==> config.mk <==
export PLATFORM = asap7
export DESIGN_NAME = bcd_counter_n
export DESIGN_NICKNAME = d
export VERILOG_FILES = /design/src/rtl/bcd_counter_n.sv
export SDC_FILE = /design/constraint.sdc
export NUM_CORES = 1
export LEC_CHECK = 0
export BUFFER_PORTS_ARGS = -buffer_cell BUFx2_ASAP7_75t_R
export CORE_AREA = 1 1 7.1 10.3
export CORNER = BC
export DETAILED_ROUTE_END_ITERATION = 6
export DIE_AREA = 0 0 8.1 11.3
export PLACE_DENSITY = 0.86
export SYNTH_ARGS = -nofsm -noshare
export SYNTH_HDL_FRONTEND = slang
export SYNTH_SLANG_ARGS = --single-unit
==> constraint.sdc <==
# times in ps, capacitances in fF
create_clock -name clk -period 170 [get_ports clk]
set_input_delay 0 -clock clk [delete_from_list [all_inputs] [get_ports clk]]
set_output_delay 0 -clock clk [all_outputs]
set_load 10 [all_outputs]
==> src/rtl/bcd_counter_n.sv <==
// Multi-digit BCD counter, falling-edge clocked.
// Supports up/down counting, count enable and parallel load with per-nibble
// clamping to 9. Provides a combinational terminal-count flag and a registered
// one-cycle wrap pulse for cascading.
module bcd_counter_n #(
  parameter int                  DIGITS    = 4,
  parameter logic [4*DIGITS-1:0] RESET_VAL = '0
) (
  input  logic                  clk,
  input  logic                  reset,
  input  logic                  en,
  input  logic                  up_dn,
  input  logic                  load,
  input  logic [4*DIGITS-1:0]   load_val,
  output logic [4*DIGITS-1:0]   count,
  output logic                  tc,
  output logic                  wrap
);

  // Clamp every nibble of a BCD word to 0..9.
  function automatic logic [4*DIGITS-1:0] sanitise(input logic [4*DIGITS-1:0] v);
    logic [4*DIGITS-1:0] r;
    r = v;
    for (int i = 0; i < DIGITS; i++) begin
      if (v[4*i +: 4] > 4'd9) r[4*i +: 4] = 4'd9;
    end
    return r;
  endfunction

  // Step a single BCD digit by one in the requested direction, wrapping 9<->0.
  function automatic logic [3:0] step_digit(input logic [3:0] d, input logic up);
    logic [3:0] r;
    if (up) r = (d >= 4'd9) ? 4'd0 : d + 4'd1;
    else    r = (d == 4'd0) ? 4'd9 : d - 4'd1;
    return r;
  endfunction

  logic [4*DIGITS-1:0] count_nxt;
  logic                at_end;

  // Combinational per-digit carry/borrow chain; at_end means every digit is at
  // its terminal value (9 going up, 0 going down).
  always_comb begin
    logic carry;
    count_nxt = count;
    carry     = 1'b1;
    for (int i = 0; i < DIGITS; i++) begin
      if (carry) count_nxt[4*i +: 4] = step_digit(count[4*i +: 4], up_dn);
      carry = carry & (up_dn ? (count[4*i +: 4] == 4'd9) : (count[4*i +: 4] == 4'd0));
    end
    at_end = carry;
  end

  assign tc = en & at_end;

  // State update: reset > load > en, otherwise hold; wrap pulses after a wrap.
  always_ff @(negedge clk or negedge reset) begin
    if (!reset) begin
      count <= sanitise(RESET_VAL);
      wrap  <= 1'b0;
    end else if (load) begin
      count <= sanitise(load_val);
      wrap  <= 1'b0;
    end else if (en) begin
      count <= count_nxt;
      wrap  <= at_end;
    end else begin
      wrap  <= 1'b0;
    end
  end

endmodule

==> results of run 1 <==
[kinds of logic after synthesis]
| family | Yosys count | share of synthesized area [%] |
|---|---|---|
| and+or+nand+nor | 90 | 29.6 |
| xor gates and xnor gates | 6 | 3.53 |
| other | 1 | 0.160 |
| AOI/OAI and AO/OA | 76 | 30.8 |
| buffers and inverters | 49 | 12.3 |
| DFF | 17 | 23.6 |
[metrics by stage]
stage | power, mW | hold slack (ps)
2_1_floorplan | 0.533 | 65.8
3_3_place_gp | 0.641 | 68.6
3_5_place_dp | 0.646 | 70.5
4_1_cts | 0.875 | 46.6
5_1_grt | 0.936 | 42.5
6_report | 0.908 | 44.2
[cell usage in the layout, fill, tap and decap left out, types with 2 or more instances in the layout]
cell / Yosys / routed
OR4x1: 3 / 3
AO22x1: 3 / 3
BUFx6f: 4 / 24
AND3x1: 14 / 13
NAND2x1: 12 / 11
BUFx3: 4 / 73
INVx6: 0 / 2
NOR2x1: 15 / 15
AOI21x1: 6 / 6
OA211x2: 13 / 13
BUFx2: 14 / 22
TIEHIx1: 1 / 17
BUFx12f: 0 / 11
AO21x2: 2 / 2
INVx3: 2 / 7
INVx1: 20 / 25
OR5x1: 2 / 2
AO32x1: 7 / 7
INVx4: 1 / 4
AO221x1: 2 / 2
XOR2x2: 2 / 2
DFFASRHQNx1: 17 / 17
XNOR2x2: 4 / 4
OAI21x1: 2 / 2
OA21x2: 15 / 15
AND2x2: 12 / 8
OR3x1: 19 / 19
AO21x1: 20 / 20
OR2x2: 10 / 10
AND2x4: 0 / 4
INVx2: 3 / 4
[report_power, final]
group / switching, mW / internal, mW
clock: 0.108 / 0.0507
combinational: 0.270 / 0.315
sequential: 0.0221 / 0.142
[critical path: stages (launching register included)]
cell         delay [ps]
DFFASRHQNx1          58
INVx6                 7
OR3x2                24
AO22x2               21
NOR2x1               11
AND2x4               16
BUFx12f              14
[layout make-up]
cell class              instances  share of cell area [%]
tie cells                      17                    1.69
multi-input cells             172                    40.5
clock buffers                   3                   0.497
inverters                      25                    3.87
well taps                      68                    4.50
repair buffers                128                    32.4
clock inverters                18                    1.85
flip-flops and latches         17                    14.6
[metal layers]
metal | part of all wire, % | track usage, % | vias to the layer above
M4 | 10 | 2.61 | 45
M2 | 29 | 19.4 | 1555
M7 | 0 | 0 | -
M1 | - | - | 1096
M3 | 57 | 26.7 | 236
M5 | 4.1 | 3.43 | 0
M6 | 0 | 0 | 0
[cells in the mapped netlist, drive strengths merged]
master and number:
AOI21 6, AO221 2, OR4 3, DFFASRHQN 17, OR5 2, OA22 1, OAI21 2, INV 26
NAND3 1, AO21 22, NOR2 15, BUF 23, OR2 10, OA31 1, AND2 12, NAND2 12
AOI211 1, XNOR2 4, XOR2 2, OAI22 1, AO22 4, TIEHI 1, AND4 1, OA21 15
AO32 7, AND3 14, OA211 13, AOI22 1, OR3 20
[timing repair]
item | CTS | global route
setup buffers | 27 | 16
pin swaps | 20 | 13
endpoints found under the setup margin | 33 | 34
gates resized for setup | 95 | 12
hold buffers | 0 | 0
[sequential cells by signal, summed over array words and instances, names as in the netlist]
signal	cells
count	16
wrap	1
[path summary, 6_finish.rpt]
path / end / slack [ps]
setup reg to reg: count[10] / -29
max in group asynchronous: count[2] / 109
hold / removal: count[11] / 44
min in group clk: count[6] / 52
hold reg to reg: wrap / 68
setup / recovery: tc / -114
==> qor.yml, run 1 <==
n_fill_cell: 236
clock_latency_ps: 47
hp-class: "primary input to asynchronous set/reset pin"
pre_cts_slack_ps: -82.6
grt_pass1_wl_um: 1280
instances_no_fill: 448
critPathMaxFanout: 3
placed_cells: 399
slew_viol_final: 0
crit_arrival_ps: 284
status: "finished, violations left"
via_per_inst: 6.54
clock_skew_ps: 4.91
routed-wl-m3_um: 465
multiInputGateArea_um2: 17.9
rsz0062_at_grt: "true"
start_util_pct: 49.2
hold_viol: 0
clk_pin_slew_worst_paths_ps: 13
wirelength_um: 823
n_antenna_cell: 0
path_class: "register to output port"
setup_tns_ps: -1255
fin_nets: 402
slew_headroom_pct: 81.5
postLayoutCoreUtil_pct: 79.3
register_area_um2: 6.44
wirelength_m2_um: 237
die-area_um2: 91.5
drt_iter0_markers: 64
gr-usage-all-layers_pct: 10.9
htreeDepth: 1
grt_pass1_vias: 2847
critPathLaunchType: "register"
netlist_area_um2: 27.3
place_area_um2: 36.8
rows: 34
grt.overflow.total: 0
core_area_um2: 55.5
cts_tree: "built"
routedWlPerCell_um: 1.84
cellLeakagePower_nw: 29.7
yosysTopAreaCellShare_pct: 23.6
r2r_cells: 6
die-height_um: 11.3
port-buffer-count: 38
yosysSeqAreaShare_pct: 23.6
critPathRequiredTime_ps: 170
cp-end-kind: "output port"
syn2layout_area_growth_pct: 61.4
synth_cell_type_count: 38
rr_startpoint: "count[3]"
ys_seq_elements: 17
setup_viol: 32
hpwlAfterDp_um: 520
cts_buffers: 3
p_per_area_nw_per_um2: 20600
drv_cap: 0
gp_congestion: 0.524
tightest_slew_ps: 59.3
avgSynthCellArea_um2: 0.114
worst_slack_ps: -114
postSynthCellCount: 239
ir_worst_vdd_mv: 5.68
drtPass1Iterations: 2
drive_gt1_share_pct: 56.1
die_w_um: 8.10
yosysWarnings: 1
num_vias: 2932
antenna_left: 0
failed_checks: "negative setup slack"
synth_top_cell_by_area: "DFFASRHQNx1"
clockRootBuffer: "BUFx2"
wl_m4_um: 85
ys_top_cells_by_area: "DFFASRHQNx1, AO21x1, OR3x1"
cts.sinks: 17
io_pins: 39
grt_max_degree: 18
drc: 0
finalInstanceArea_um2: 44.0
clk_path_buf_depth: 2
worstSetupStartpoint: "count[3]"
Note: power is estimated with default switching activity, not from simulation.
==> inputs of run 2 (changes only) <==
- GPL_TIMING_DRIVEN: unset -> 0
==> run 2 against run 1 <==
Against the previous run: the run still ends with negative setup slack unresolved; sequential share of layout area about the same; utilization increased by 0.16 points; die area unchanged; setup slack got worse by 3.1 ps; count of clock-buffer cells in the layout unchanged; critical endpoint unchanged; highest routed layer unchanged.
==> qor.yml, run 2 (synthesis gave the netlist of run 1 again) <==
cts_tree: "built"
via_per_inst: 6.75
worst_slack_ps: -117
power_frac_comb_pct: 66.6
rsz0062_at_grt: "true"
clk_pin_slew_worst_paths_ps: 12
grt.overflow.total: 0
gp_congestion: 0.502
antenna_left: 0
slew_headroom_pct: 80.5
slew_viol_final: 0
max_stage_delay_ps: 43
p_clk_share_pct: 16.4
drt_iter0_markers: 59
clockRootBuffer: "BUFx2"
cellLeakagePower_nw: 30.6
rr_startpoint: "count[0]"
cts_buffers: 3
p_per_area_nw_per_um2: 20400
critPathMaxFanout: 4
cp-end-kind: "output port"
cts.sinks: 17
start_util_pct: 49.2
p_sw_mw: 0.397
ir_worst_vdd_mv: 4.21
finalInstanceArea_um2: 44.1
critPathCapture: "tc"
crit_arrival_ps: 287
r2r_end: "count[10]"
core_area_um2: 55.5
pre_cts_slack_ps: -95.4
hp-class: "primary input to asynchronous set/reset pin"
port-buffer-count: 37
r2r_cells: 8
instances_no_fill: 427
sequentialPowerShare_pct: 17.0
die-area_um2: 91.5
grt_pass1_wl_um: 1260
path_class: "register to output port"
grt_max_degree: 18
largest_reg_flops: 16
grt_pass1_vias: 2780
worstSetupStartpoint: "count[5]"
n_antenna_cell: 0
drtPass1Iterations: 4
drc: 0
wirelength_um: 838
rows: 34
slowest_stage: "DFFASRHQNx1"
rrSetupSlack_ps: -33
hold_viol: 0
clock_skew_ps: 5.32
status: "finished, violations left"
regMostFlops: "count"
routedWlPerCell_um: 1.96
tightest_slew_ps: 62.4
final_cell_mix: "BUFx3, BUFx6f, INVx1"
critPathLaunchType: "register"
power.internal_mw: 0.504
io_pins: 39
htreeDepth: 1
postLayoutCoreUtil_pct: 79.5
layout_commonest_cell: "BUFx3"
cts_hold_repair.buffers: 0
critPathRequiredTime_ps: 170
crit_chain: "BUFx6f -> NAND2x2 -> OR3x1 -> AO21x2 -> NOR2x1 -> AND2x4 -> BUFx12f"
gr-usage-all-layers_pct: 10.9
die_w_um: 8.10
die-height_um: 11.3
syn2layout_area_growth_pct: 61.7
fin_nets: 381
hpwlAfterDp_um: 459
placed_cells: 360
setup_viol: 35
failed_checks: "negative setup slack"
drv_cap: 0
largest_registers: "count (16), wrap (1)"
clk_path_buf_depth: 2
place_area_um2: 33.6
p_total_mw: 0.902
p_sw_share_pct: 44.1
num_vias: 2884
drive_gt1_share_pct: 53.5
clock_latency_ps: 46
## run 2: repair_timing
action / in CTS / in global routing
gates resized for setup: 130 / 24
pin swaps: 15 / 14
cloned: 1 / 0
setup buffers: 36 / 17
setup endpoints to repair: 31 / 35
## run 2: power groups by stage
stage,sequential [mW],clock [mW],combinational (mW)
floorplan,0.155,0.0316,0.346
global placement,0.156,0.0316,0.403
detailed placement,0.157,0.0316,0.406
CTS,0.153,0.143,0.560
global route,0.154,0.158,0.614
finish,0.153,0.148,0.601
## run 2: through the flow
stage               setup TNS (ps)  hold slack [ps]
floorplan                     -624             65.8
global placement              -992             68.4
detailed placement            -999             68.8
CTS                          -1108             48.1
global route                 -1348             43.8
finish                       -1231             44.6
## run 2: final cells by class
| cell class | count | area, um^2 |
|---|---|---|
| plain buffers | 23 | 3.28 |
| clock buffers | 3 | 0.219 |
| clock inverters | 18 | 0.787 |
| fillers | 226 | 11.4 |
| inverters | 25 | 2.06 |
| multi-input cells | 172 | 18.1 |
| flip-flops and latches | 17 | 6.44 |
| well taps | 68 | 1.98 |
| tie cells | 17 | 0.744 |
| repair buffers | 84 | 10.5 |
## run 2: worst min-delay path by stage
stage	start	end	slack (ps)	depth (start not counted)
after global routing	reset	count[13]	44	1
after floorplan	en	tc	66	5
final	reset	count[13]	45	1
after CTS	reset	count[1]	48	1
after global placement	count[7]	count[7]	68	3
after detailed placement	count[7]	count[7]	69	3
## run 2: critical path: cells and delay by family, from the launching register on
kind / cells / cell delay, ps
and+or+nand+nor: 4 / 59
DFF: 1 / 43
buffers and inverters: 2 / 30
AOI/OAI and AO/OA: 1 / 21
## run 2: routing by layer
metal	up-vias	track usage, %	wire length, um
M6	0	0	0
M5	0	4.38	45
M1	1053	-	-
M7	-	0	0
M3	273	25.7	454
M4	60	2.52	99
M2	1498	20.2	239
